===== src/rtl/gpio_bus_arbiter.sv =====
// Round-robin arbiter sharing one valid/ready peripheral slave between masters.
// Define ARB_TIMEOUT_EN to add a BUSY watchdog and the timeout output.
//
// Ports:
//   clk, resetn          clock, async active-low reset
//   m_valid/m_ready      per-master request / completion pulse
//   m_wstrb/addr/wdata   packed per-master payload (master i at slice i)
//   m_rdata              slave read data broadcast to all masters
//   s_valid/s_ready      slave request / completion
//   s_wstrb/addr/wdata   granted master's payload, zero when not BUSY
//   s_rdata              slave read data
//   grant                one-hot current owner, zero when idle
//   timeout              (ARB_TIMEOUT_EN only) forced-completion pulse

module gpio_bus_arbiter #(
  parameter int          NUM_MASTERS    = 2,
  parameter int          TIMEOUT_CYCLES = 256,
  parameter logic [31:0] ERR_RDATA      = 32'hFFFF_FFFF
) (
  input  logic                      clk,
  input  logic                      resetn,
  input  logic [NUM_MASTERS-1:0]    m_valid,
  output logic [NUM_MASTERS-1:0]    m_ready,
  input  logic [4*NUM_MASTERS-1:0]  m_wstrb,
  input  logic [32*NUM_MASTERS-1:0] m_addr,
  input  logic [32*NUM_MASTERS-1:0] m_wdata,
  output logic [31:0]               m_rdata,
  output logic                      s_valid,
  input  logic                      s_ready,
  output logic [3:0]                s_wstrb,
  output logic [31:0]               s_addr,
  output logic [31:0]               s_wdata,
  input  logic [31:0]               s_rdata,
`ifdef ARB_TIMEOUT_EN
  output logic                      timeout,
`endif
  output logic [NUM_MASTERS-1:0]    grant
);

  localparam int IDXW = (NUM_MASTERS > 1) ? $clog2(NUM_MASTERS) : 1;

  typedef enum logic [1:0] {
    IDLE,
    BUSY,
    RELEASE
  } state_e;

  state_e                 state_q;
  logic [NUM_MASTERS-1:0] grant_q;
  logic [IDXW-1:0]        idx_q;
  logic [IDXW-1:0]        last_q;
  logic                   s_valid_q;

  logic                   busy;
  logic                   done;
  logic                   pick_found;
  logic [IDXW-1:0]        pick_idx;
  logic [IDXW-1:0]        cand;
  logic [NUM_MASTERS-1:0] grant_d;

  assign busy = (state_q == BUSY);

  // Scan last+1, last+2, ... with wrap; the first live request wins.
  always_comb begin
    pick_found = 1'b0;
    pick_idx   = '0;
    cand       = '0;
    for (int k = 1; k <= NUM_MASTERS; k++) begin
      cand = IDXW'((int'(last_q) + k) % NUM_MASTERS);
      if (!pick_found && m_valid[cand]) begin
        pick_found = 1'b1;
        pick_idx   = cand;
      end
    end
  end

  assign grant_d = NUM_MASTERS'(1) << pick_idx;

`ifdef ARB_TIMEOUT_EN
  localparam int CW = (TIMEOUT_CYCLES > 1) ? $clog2(TIMEOUT_CYCLES) : 1;

  logic [CW-1:0] cnt_q;
  logic          to_hit;

  assign to_hit  = busy && (cnt_q == CW'(TIMEOUT_CYCLES - 1));
  // A real completion in the same cycle beats the watchdog.
  assign timeout = to_hit && !s_ready;
  assign done    = s_ready || to_hit;
  assign m_rdata = timeout ? ERR_RDATA : s_rdata;

  always_ff @(posedge clk or negedge resetn) begin
    if (!resetn) begin
      cnt_q <= '0;
    end else if (!busy) begin
      cnt_q <= '0;
    end else if (!done) begin
      cnt_q <= cnt_q + 1'b1;
    end
  end
`else
  logic unused_cfg;

  assign unused_cfg = ^{ERR_RDATA, TIMEOUT_CYCLES[0]};
  assign done       = s_ready;
  assign m_rdata    = s_rdata;
`endif

  always_ff @(posedge clk or negedge resetn) begin
    if (!resetn) begin
      state_q   <= IDLE;
      grant_q   <= '0;
      idx_q     <= '0;
      last_q    <= IDXW'(NUM_MASTERS - 1);
      s_valid_q <= 1'b0;
    end else begin
      unique case (state_q)
        IDLE, RELEASE: begin
          if (pick_found) begin
            state_q   <= BUSY;
            grant_q   <= grant_d;
            idx_q     <= pick_idx;
            s_valid_q <= 1'b1;
          end else begin
            state_q   <= IDLE;
            grant_q   <= '0;
            s_valid_q <= 1'b0;
          end
        end
        BUSY: begin
          if (done) begin
            state_q   <= RELEASE;
            last_q    <= idx_q;
            grant_q   <= '0;
            s_valid_q <= 1'b0;
          end
        end
        default: begin
          state_q   <= IDLE;
          grant_q   <= '0;
          s_valid_q <= 1'b0;
        end
      endcase
    end
  end

  assign grant   = grant_q;
  assign s_valid = s_valid_q;
  assign m_ready = (busy && done) ? grant_q : '0;

  // Zero payload outside BUSY so strobe-decoding slaves never see a write.
  assign s_wstrb = busy ? m_wstrb[{idx_q, 2'b00} +: 4]   : 4'h0;
  assign s_addr  = busy ? m_addr[{idx_q, 5'b00000} +: 32]  : 32'h0;
  assign s_wdata = busy ? m_wdata[{idx_q, 5'b00000} +: 32] : 32'h0;

endmodule


===== config.mk =====
export PLATFORM = ihp-sg13g2
export DESIGN_NAME = gpio_bus_arbiter
export DESIGN_NICKNAME = d
export VERILOG_FILES = /design/src/rtl/gpio_bus_arbiter.sv
export SDC_FILE = /design/constraint.sdc
export NUM_CORES = 1
export LEC_CHECK = 0
export ABC_AREA = 0
export BUFFER_PORTS_ARGS = -buffer_cell sg13g2_buf_2
export CAP_MARGIN = 25
export CORE_ASPECT_RATIO = 0.75
export CORE_MARGIN = 17
export CORE_UTILIZATION = 30
export CTS_BUF_LIST = sg13g2_buf_8
export DETAILED_ROUTE_END_ITERATION = 6
export GPL_TIMING_DRIVEN = 1
export PLACE_DENSITY = 0.8
export SLEW_MARGIN = 20
export SYNTH_ARGS = -nofsm -noshare
export SYNTH_HDL_FRONTEND = slang
export SYNTH_SLANG_ARGS = --single-unit

===== constraint.sdc =====
create_clock -name clk -period 0.8 [get_ports clk]
set_clock_uncertainty 0.1 [all_clocks]
set_input_delay 0.16 -clock clk [delete_from_list [all_inputs] [get_ports clk]]
set_output_delay 0.16 -clock clk [all_outputs]
set_load 0.01 [all_outputs]

==> metrics.txt, run 1 <==
routed length on Metal3=between 5 and 6 mm; max-fanout violation count=0; critical-path maximum fanout=7; crit-path cells=nand2b_2 -> buf_8 -> buf_16 -> buf_16 -> a21oi_2 -> buf_2; uppermost layer routed=Metal4; final setup fails=76; critical path launch point type=flop; drt pass-1 iters=4; RSZ-0062 raised after global routing=yes; crit path buf inv count=4; P_leak=256.2 nW; kind of critical path=reg -> out; Final min period=1.098 ns; worst skew pair latency=around 0.12 ns; CTS Root Cell=buf_8; mapped cell area=slightly below 0.003 mm^2; core area=~0.009 mm^2; Worst slew margin=94.76%; Max Cap Viol=0; area added between synthesis and finish=104.4%; total CTS buffers=3; dpl hpwl=10.77 mm; post-synthesis register bit count=6; TNS Setup=-18.24 ns; register area share after synthesis=between 10% and 20%; TritonCTS clock tree=done; IO buf count=213; CTS max path bufs=2; number of global-route vias before repair=2637; WL/cell=26.75 um; Largest stage delay, worst path=between 0.15 and 0.2 ns; YS warnings=1; Avg Inst Size Synth=10.12 um^2; Die Y=118.9 um; outcome=complete, but fails checks; Cell Pwr Density=1148 mW/mm^2; CP Data Required Time=0.54 ns; DR vias/cell=5.006; Max VDD drop=20210 uV; global-route wire length before repair=between 15 and 20 mm; final wirelength=13.45 mm; total power=6.766 mW; setup ws final=-0.2980 ns; pin count of the biggest net entering global routing=9; row count=21; GRT Overall Usage=9.145%; initial antenna violation count=0; Synth cell types=19; f_max=about 0.91 GHz; Nets=between 600 and 700; Post-Synthesis Cells=285; failing checks=setup timing; arrival time worst endpoint=0.84 ns; num ports=between 200 and 300; fraction of layout cells with a size suffix above 1=75.75%; Tap Cells=0; drc violations=0; DRT antenna net count=0; Sink Count=6; Ant. Diodes=0; Overflow after GRT=0; type of the most critical hold path=in -> reg; Die W=147.2 um; routability cong.=0.6135; Metal2 Wirelength=7.546 mm; Via Count=2518; Post-Syn Nets=around 460; die area=between 0.015 and 0.02 mm^2; Setup crit end kind=output pin; Initial Util=between 30% and 40%; H-tree Lvls=1; family with the most delay on the worst path=buffers and inverters; Worst-path clk slew=0.02 ns; period utilization=137.3%; fin. max-slew vios=0; Worst-Margin Slew=0.1314 ns; Fin. Hold Viols=0; DRT iter0 DRCs=87; cell mode on critical path=buf_16; routed wl Metal4=263 um; slowest CP cell=dfrbpq_1
[worst reg2reg max path: cells and delay by family, from the launching register on]
kind	cells	stage delay (ns)
DFF	1	0.17
muxes	1	0.15
buffers and inverters	3	0.23
and+or+nand+nor	2	0.19
[synth_stat cells, drive strengths merged]
cell / number / share of area [%]
nand2: 137 / 34
a21oi: 71 / 26
buf: 55 / 23
dfrbpq: 6 / 10
nand2b: 5 / 1.6
and2: 3 / 1.0
nand3b: 2 / 0.88
inv: 1 / 0.38
mux2: 1 / 0.63
nor2b: 1 / 0.44
nor3: 1 / 0.31
o21ai: 1 / 0.31
or2: 1 / 0.31
[timing repair]
item,CTS,global route
endpoints found under the setup margin,72,77
pin swaps,9,14
endpoints found under the hold margin,0,0
setup buffers,6,5
resized for setup,50,104
hold buffers,0,0
gates cloned,0,0
[registers in the layout, summed over array words and instances (netlist names)]
name,cells
grant,2
idx_q,1
last_q,1
state_q,2
[per-layer routing]
metal | GRT usage [%] | vias up
Metal1 | - | 1321
Metal2 | 22.85 | 1142
Metal3 | 14.61 | 55
Metal4 | 0.1330 | 0
Metal5 | 0 | -
[final timing paths]
path	from	to	slack (ns)	cells after the start
worst max-delay path	state_q[1]$_DFFE_PN0P_	s_wdata[29]	-0.30	6
worst max register to register	state_q[1]$_DFFE_PN0P_	last_q$_DFFE_PN1P_	-0.15	6
min in group asynchronous	resetn	idx_q$_DFFE_PN0P_	0.17	1
max in group asynchronous	resetn	state_q[0]$_DFFE_PN0P_	0.41	1
worst min register to register	last_q$_DFFE_PN1P_	last_q$_DFFE_PN1P_	0.23	1
worst min-delay path	m_valid[0]	state_q[0]$_DFFE_PN0P_	0.15	3
[through the flow]
| stage | hold slack, ns | area [um^2] | utilization [%] | worst slack, ns | instances |
|---|---|---|---|---|---|
| finish | 0.1504 | 5893 | 65.82 | -0.2980 | 503 |
| CTS | 0.1332 | 5255 | 58.68 | -0.2957 | 503 |
| detailed placement | 0.2199 | 4844 | 54.10 | -0.2881 | 493 |
| global placement | 0.2080 | 4837 | 54.02 | -0.1768 | 492 |
| global route | 0.1602 | 5893 | 65.82 | -0.3345 | 503 |
| floorplan | 0.1570 | 2930 | - | -0.05242 | 285 |
[kinds of logic after synthesis]
kind of cell	share of synthesized area, %
buffers and inverters	23.73
multiplexers	0.6293
AND/OR/NAND/NOR	39.02
flip-flops	10.20
AO/OA/AOI/OAI	26.43
[layout make-up]
type	count	area, um^2
inverters	1	10.89
clock buffers	3	70.76
fillers	481	3061
flip-flops and latches	6	297.6
multi-input cells	223	2319
repair buffers	269	3190
clock inverters	1	5.443
[power breakdown]
| group | switching [mW] | total [mW] | internal (mW) |
|---|---|---|---|
| Sequential | 0.0577 | 0.597 | 0.539 |
| Combinational | 2.64 | 5.79 | 3.15 |
| Clock | 0.0964 | 0.375 | 0.279 |
| Total | 2.79 | 6.77 | 3.97 |
[placed cells by master, fill, tap and decap left out, drive strengths merged, types with 2 or more instances in the layout]
master,synthesis,layout
nand2,137,137
nand2b,5,5
buf,55,272
a21oi,71,71
dfrbpq,6,6
nand3b,2,2
inv,1,2
and2,3,3
Power figures use the tool's default switching activity.
==> inputs of run 2 (changes only) <==
==> constraint.sdc (replaced) <==
create_clock -name clk -period 0.8 [get_ports clk]
set_clock_uncertainty 0.1 [all_clocks]
set_input_delay 0.08 -clock clk [delete_from_list [all_inputs] [get_ports clk]]
set_output_delay 0.08 -clock clk [all_outputs]
set_load 0.01 [all_outputs]
==> metrics.txt, run 2 (synthesis gave the netlist of run 1 again) <==
IO buf count=213 (unchanged); f_max=0.9825 GHz (+7.9%); num ports=278 (unchanged); Worst-path clk slew=0.02 ns (about the same); fin area=0.005559 mm^2 (-5.7%); failing checks=setup timing; fraction of layout cells with a size suffix above 1=69.14% (-6.6 points); Via Count=2522 (+0.16%); Metal2 Wirelength=7.275 mm (-3.6%); CP Data Required Time=0.62 ns (+0.08 ns); fin. max-slew vios=0 (unchanged); CTS max path bufs=2 (unchanged); P_leak=268.2 nW (+4.7%); drt pass-1 iters=4 (unchanged); Ant. Diodes=0 (unchanged); Worst-Margin Slew=0.1430 ns (+0.01159 ns); slowest CP cell=dfrbpq_2; DRT antenna net count=0 (unchanged); Largest stage delay, worst path=0.23 ns (+0.06 ns); Worst slew margin=94.30% (-0.46 points); routed wl Metal4=168 um (-36%); area added between synthesis and finish=92.83%; number of global-route vias before repair=2492 (-5.5%); CTS Root Cell=buf_8; GRT Overall Usage=8.714% (-0.43 points); routability cong.=0.5945 (-3.1%); Nets=673 (-0.59%); Setup crit end kind=output pin; cell mode on critical path=buf_16; Die W=147.2 um (unchanged); pre-CTS setup slack=-0.2192 ns (+0.06889 ns); Final min period=1.018 ns (-0.08014 ns); Initial Util=32.20% (unchanged); Fin. Hold Viols=0 (unchanged); row count=21 (unchanged); critical path launch point type=flop; initial antenna violation count=0 (unchanged); die area=0.01750 mm^2 (unchanged); Tap Cells=0 (unchanged); routed length on Metal3=5.565 mm (-1.4%); crit path buf inv count=4 (unchanged); max-fanout violation count=0 (unchanged); type of the most critical hold path=in -> out; critical-path maximum fanout=8 (+1); most frequent cells in the layout=buf_2, nand2_1, a21oi_2; DR vias/cell=5.054 (+0.96%); Die Y=118.9 um (unchanged); worst skew pair latency=0.12 ns (about the same); Sink Count=6 (unchanged); CTS hold repair buffers=0 (unchanged); arrival time worst endpoint=0.84 ns (about the same); final setup fails=73 (-3.9%); Finished Core Util=62.09% (-3.7 points); family with the most delay on the worst path=buffers and inverters; outcome=complete, but fails checks; crit-path cells=buf_8 -> buf_16 -> buf_16 -> nand2_2 -> a21oi_2 -> buf_2; setup ws final=-0.2179 ns (+0.08014 ns); global-route wire length before repair=17.58 mm (-3.6%); dpl hpwl=10.83 mm (+0.63%); RSZ-0062 raised after global routing=yes; Cell Pwr Density=1121 mW/mm^2 (-2.3%); period utilization=127.2% (-10 points); pin count of the biggest net entering global routing=9 (unchanged); kind of critical path=reg -> out; Max Cap Viol=0 (unchanged); most common cell after layout, fill and taps aside=buf_2; total CTS buffers=3 (unchanged); H-tree Lvls=1 (unchanged); Overflow after GRT=0 (unchanged); TritonCTS clock tree=done; final wirelength=13.06 mm (-2.9%); Max VDD drop=26290 uV (+30%); Placement Cell Area=0.004690 mm^2 (-3.2%); worst hold margin=0.06001 ns (-0.09043 ns); WL/cell=26.17 um (-2.2%); drc violations=0 (unchanged); DRT iter0 DRCs=145 (+67%); core area=0.008954 mm^2 (unchanged)
## run 2: power by group
| part | total (mW) | internal [mW] | switching [mW] |
|---|---|---|---|
| clock network | 0.378 | 0.279 | 0.0987 |
| registers | 0.607 | 0.539 | 0.0681 |
| logic | 5.25 | 2.77 | 2.48 |
| total | 6.23 | 3.59 | 2.65 |
## run 2: path summary, 6_finish.rpt
check / endpoint / slack [ns] / start / cells past startpoint
max: s_addr[24] / -0.22 / idx_q$_DFFE_PN0P_ / 6
min: m_rdata[11] / 0.06 / s_rdata[11] / 0
max reg2reg: last_q$_DFFE_PN1P_ / -0.16 / state_q[0]$_DFFE_PN0P_ / 5
min reg2reg: grant[0]$_DFFE_PN0P_ / 0.23 / grant[0]$_DFFE_PN0P_ / 2
max in group asynchronous: state_q[0]$_DFFE_PN0P_ / 0.48 / resetn / 1
min in group asynchronous: grant[1]$_DFFE_PN0P_ / 0.09 / resetn / 1
## run 2: metrics by stage
step,instances,total power [mW],setup TNS [ns]
floorplan,285,2.985,-0.01146
global placement,484,4.406,-4.246
detailed placement,486,4.501,-7.201
CTS,499,5.746,-14.18
global route,499,6.614,-16.91
finish,499,6.233,-13.25
## run 2: repair_timing
item                       in CTS  in global routing
setup endpoints to repair      71                 75
hold endpoints to repair        0                  0
gates resized for setup        58                 53
pin swaps                      11                 13
setup buffers                   9                  3
## run 2: layout make-up
| class | instances | area [um^2] |
|---|---|---|
| fill | 511 | 3395 |
| timing repair buffer | 265 | 2956 |
| multi-input combinational | 223 | 2212 |
| sequential | 6 | 297.6 |
| clock buffer | 3 | 70.76 |
| inverter | 1 | 18.14 |
| clock inverter | 1 | 5.443 |
## run 2: worst register-to-register path, stage by stage, from the launching register on
cell	delay (ns)
dfrbpq_2	0.19
buf_2	0.09
nor2b_2	0.11
and2_2	0.13
buf_2	0.08
mux2_1	0.15
## run 2: routing by layer
layer / part of all wire (%) / vias up / track usage, %
Metal1: - / 1315 / -
Metal2: 56 / 1139 / 21.79
Metal3: 43 / 62 / 13.97
Metal4: 1.3 / 6 / 0.05321
Metal5: 0.37 / - / 0
==> inputs of run 3 (changes only) <==
--- a/config.mk
+++ b/config.mk
@@ -8,13 +8,15 @@
 export ABC_AREA = 0
 export BUFFER_PORTS_ARGS = -buffer_cell sg13g2_buf_2
 export CAP_MARGIN = 25
+export CELL_PAD_IN_SITES_DETAIL_PLACEMENT = 0
+export CELL_PAD_IN_SITES_GLOBAL_PLACEMENT = 1
 export CORE_ASPECT_RATIO = 0.75
 export CORE_MARGIN = 17
-export CORE_UTILIZATION = 30
+export CORE_UTILIZATION = 17
 export CTS_BUF_LIST = sg13g2_buf_8
 export DETAILED_ROUTE_END_ITERATION = 6
 export GPL_TIMING_DRIVEN = 1
-export PLACE_DENSITY = 0.8
+export PLACE_DENSITY_LB_ADDON = 0.1
 export SLEW_MARGIN = 20
 export SYNTH_ARGS = -nofsm -noshare
 export SYNTH_HDL_FRONTEND = slang
==> metrics.txt, run 3 (synthesis gave the netlist of run 1 again) <==
failing checks=setup timing; Initial Util=17.56% (-15 points); pin count of the biggest net entering global routing=9 (unchanged); Finished Core Util=33.75% (-28 points); f_max=0.9994 GHz (+1.7%); Worst-Margin Slew=0.09555 ns (-0.04746 ns); Cell Pwr Density=1129 mW/mm^2 (+0.70%); Largest stage delay, worst path=0.17 ns (-0.06 ns); most frequent cells in the layout=buf_2, nand2_1, a21oi_2; DRT iter0 DRCs=77 (-47%); DRT antenna net count=0 (unchanged); Nets=671 (-0.30%); GRT Overall Usage=5.642% (-3.1 points); kind of critical path=reg -> out; total CTS buffers=3 (unchanged); cell mode on critical path=buf_2; setup ws final=-0.2006 ns (+0.01727 ns); Hold Path End=m_rdata[13]; die area=0.02706 mm^2 (+55%); Die W=184.4 um (+25%); Final min period=1.001 ns (-0.01727 ns); critical path launch point type=flop; r2r worst-path depth=5 (unchanged); TritonCTS clock tree=done; worst skew pair latency=0.12 ns (about the same); fin area=0.005541 mm^2 (-0.33%); IO buf count=213 (unchanged); max-fanout violation count=0 (unchanged); Max VDD drop=7067 uV (-73%); Ant. Diodes=0 (unchanged); routability cong.=0.5634 (-5.2%); drt pass-1 iters=4 (unchanged); worst r2r dst=last_q$_DFFE_PN1P_; final wirelength=12.62 mm (-3.3%); critical-path maximum fanout=8 (unchanged); dpl hpwl=11.10 mm (+2.5%); Sink Count=6 (unchanged); initial antenna violation count=0 (unchanged); CP Data Required Time=0.62 ns (about the same); Setup crit end kind=output pin; hold path cells=0 (unchanged); fraction of layout cells with a size suffix above 1=62.78% (-6.4 points); Tap Cells=0 (unchanged); Die Y=146.8 um (+23%); Worst-path clk slew=0.02 ns (about the same); WL/cell=25.40 um (-2.9%); Overflow after GRT=0 (unchanged); fin. max-slew vios=0 (unchanged); Reg-to-Reg Start=state_q[0]$_DFFE_PN0P_; row count=29 (+38%); arrival time worst endpoint=0.82 ns (-0.02 ns); Placement Cell Area=0.004870 mm^2 (+3.8%); H-tree Lvls=1 (unchanged); num ports=278 (unchanged); Worst slew margin=96.19% (+1.9 points); drc violations=0 (unchanged); min-delay src=s_rdata[13]; type of the most critical hold path=in -> out; number of global-route vias before repair=2477 (-0.60%); outcome=complete, but fails checks; CTS max path bufs=2 (unchanged); Fin. Hold Viols=0 (unchanged); period utilization=125.1% (-2.2 points); Via Count=2411 (-4.4%); global-route wire length before repair=17.68 mm (+0.57%); most common cell after layout, fill and taps aside=buf_2; CTS hold repair buffers=0 (unchanged); core area=0.01642 mm^2 (+83%); final setup fails=72 (-1.4%); DR vias/cell=4.851 (-4.0%); CTS Root Cell=buf_8; RSZ-0062 raised after global routing=yes; crit-path cells=nand2b_2 -> buf_2 -> buf_8 -> buf_16 -> a21oi_2 -> buf_2; Max Cap Viol=0 (unchanged); r2r setup slk=-0.13 ns (+0.03 ns); P_leak=725.4 nW (+170%); slowest CP cell=dfrbpq_1; area added between synthesis and finish=92.20%
run 3: cell types whose count changed in the layout (fill, tap and decap cells not counted):
cell     previous run  this run
buf_2             224       220
a21oi_2            58        38
buf_1              13         7
buf_16              9        11
buf_8              19        25
nand2_1           111       128
a21oi_1            13        33
nand2_2            26         9
run 3: through the flow:
step           hold slack (ns)  cells  total power, mW  setup slack (ns)  setup TNS (ns)
6_report               0.06001    497            6.257           -0.2006          -12.19
5_1_grt                0.06007    497            6.718           -0.2595          -16.36
4_1_cts                0.05505    497            5.767           -0.1901          -12.13
3_5_place_dp           0.06004    487            4.982          -0.09555          -4.699
3_3_place_gp           0.06004    487            5.056          -0.09437          -4.081
2_1_floorplan          0.07701    285            2.985          -0.01146        -0.01146
run 3: where the power goes:
part | switching (mW) | total, mW | internal (mW)
sequential | 0.0699 | 0.609 | 0.539
combinational | 2.31 | 5.27 | 2.95
clock | 0.101 | 0.380 | 0.279
total | 2.48 | 6.26 | 3.77
run 3: worst max-delay path by stage:
stage | from | endpoint | cells after the start
finish | state_q[1]$_DFFE_PN0P_ | s_wdata[17] | 6
global route | state_q[1]$_DFFE_PN0P_ | s_wdata[24] | 6
CTS | state_q[1]$_DFFE_PN0P_ | s_addr[9] | 5
detailed placement | state_q[0]$_DFFE_PN0P_ | s_addr[9] | 5
global placement | state_q[1]$_DFFE_PN0P_ | s_addr[1] | 5
floorplan | state_q[0]$_DFFE_PN0P_ | last_q$_DFFE_PN1P_ | 3
run 3: worst max-delay path: cells and delay by family, from the launching register on:
kind / cells / cell delay [ns]
buffers and inverters: 4 / 0.36
DFF: 1 / 0.17
and+or+nand+nor: 1 / 0.12
AOI/OAI and AO/OA: 1 / 0.05
run 3: layout make-up:
cell class	count	area [um^2]
clock buffers	3	70.76
repair buffers	263	3108
flip-flops and latches	6	297.6
clock inverters	1	5.443
fillers	1148	10880
inverters	1	18.14
multi-input cells	223	2041
run 3: metal layers:
layer / wire (um) / GRT usage [%] / vias up
Metal1: - / - / 1313
Metal2: 7339 / 14.06 / 1082
Metal3: 5213 / 9.025 / 16
Metal4: 70 / 0.03315 / 0
Metal5: 0 / 0 / -
run 3: what timing repair did:
| action | CTS | global route |
|---|---|---|
| resized for setup | 30 | 37 |
| endpoints found under the hold margin | 0 | 0 |
| setup buffers | 6 | 1 |
| endpoints found under the setup margin | 71 | 75 |
| pin swaps | 11 | 2 |
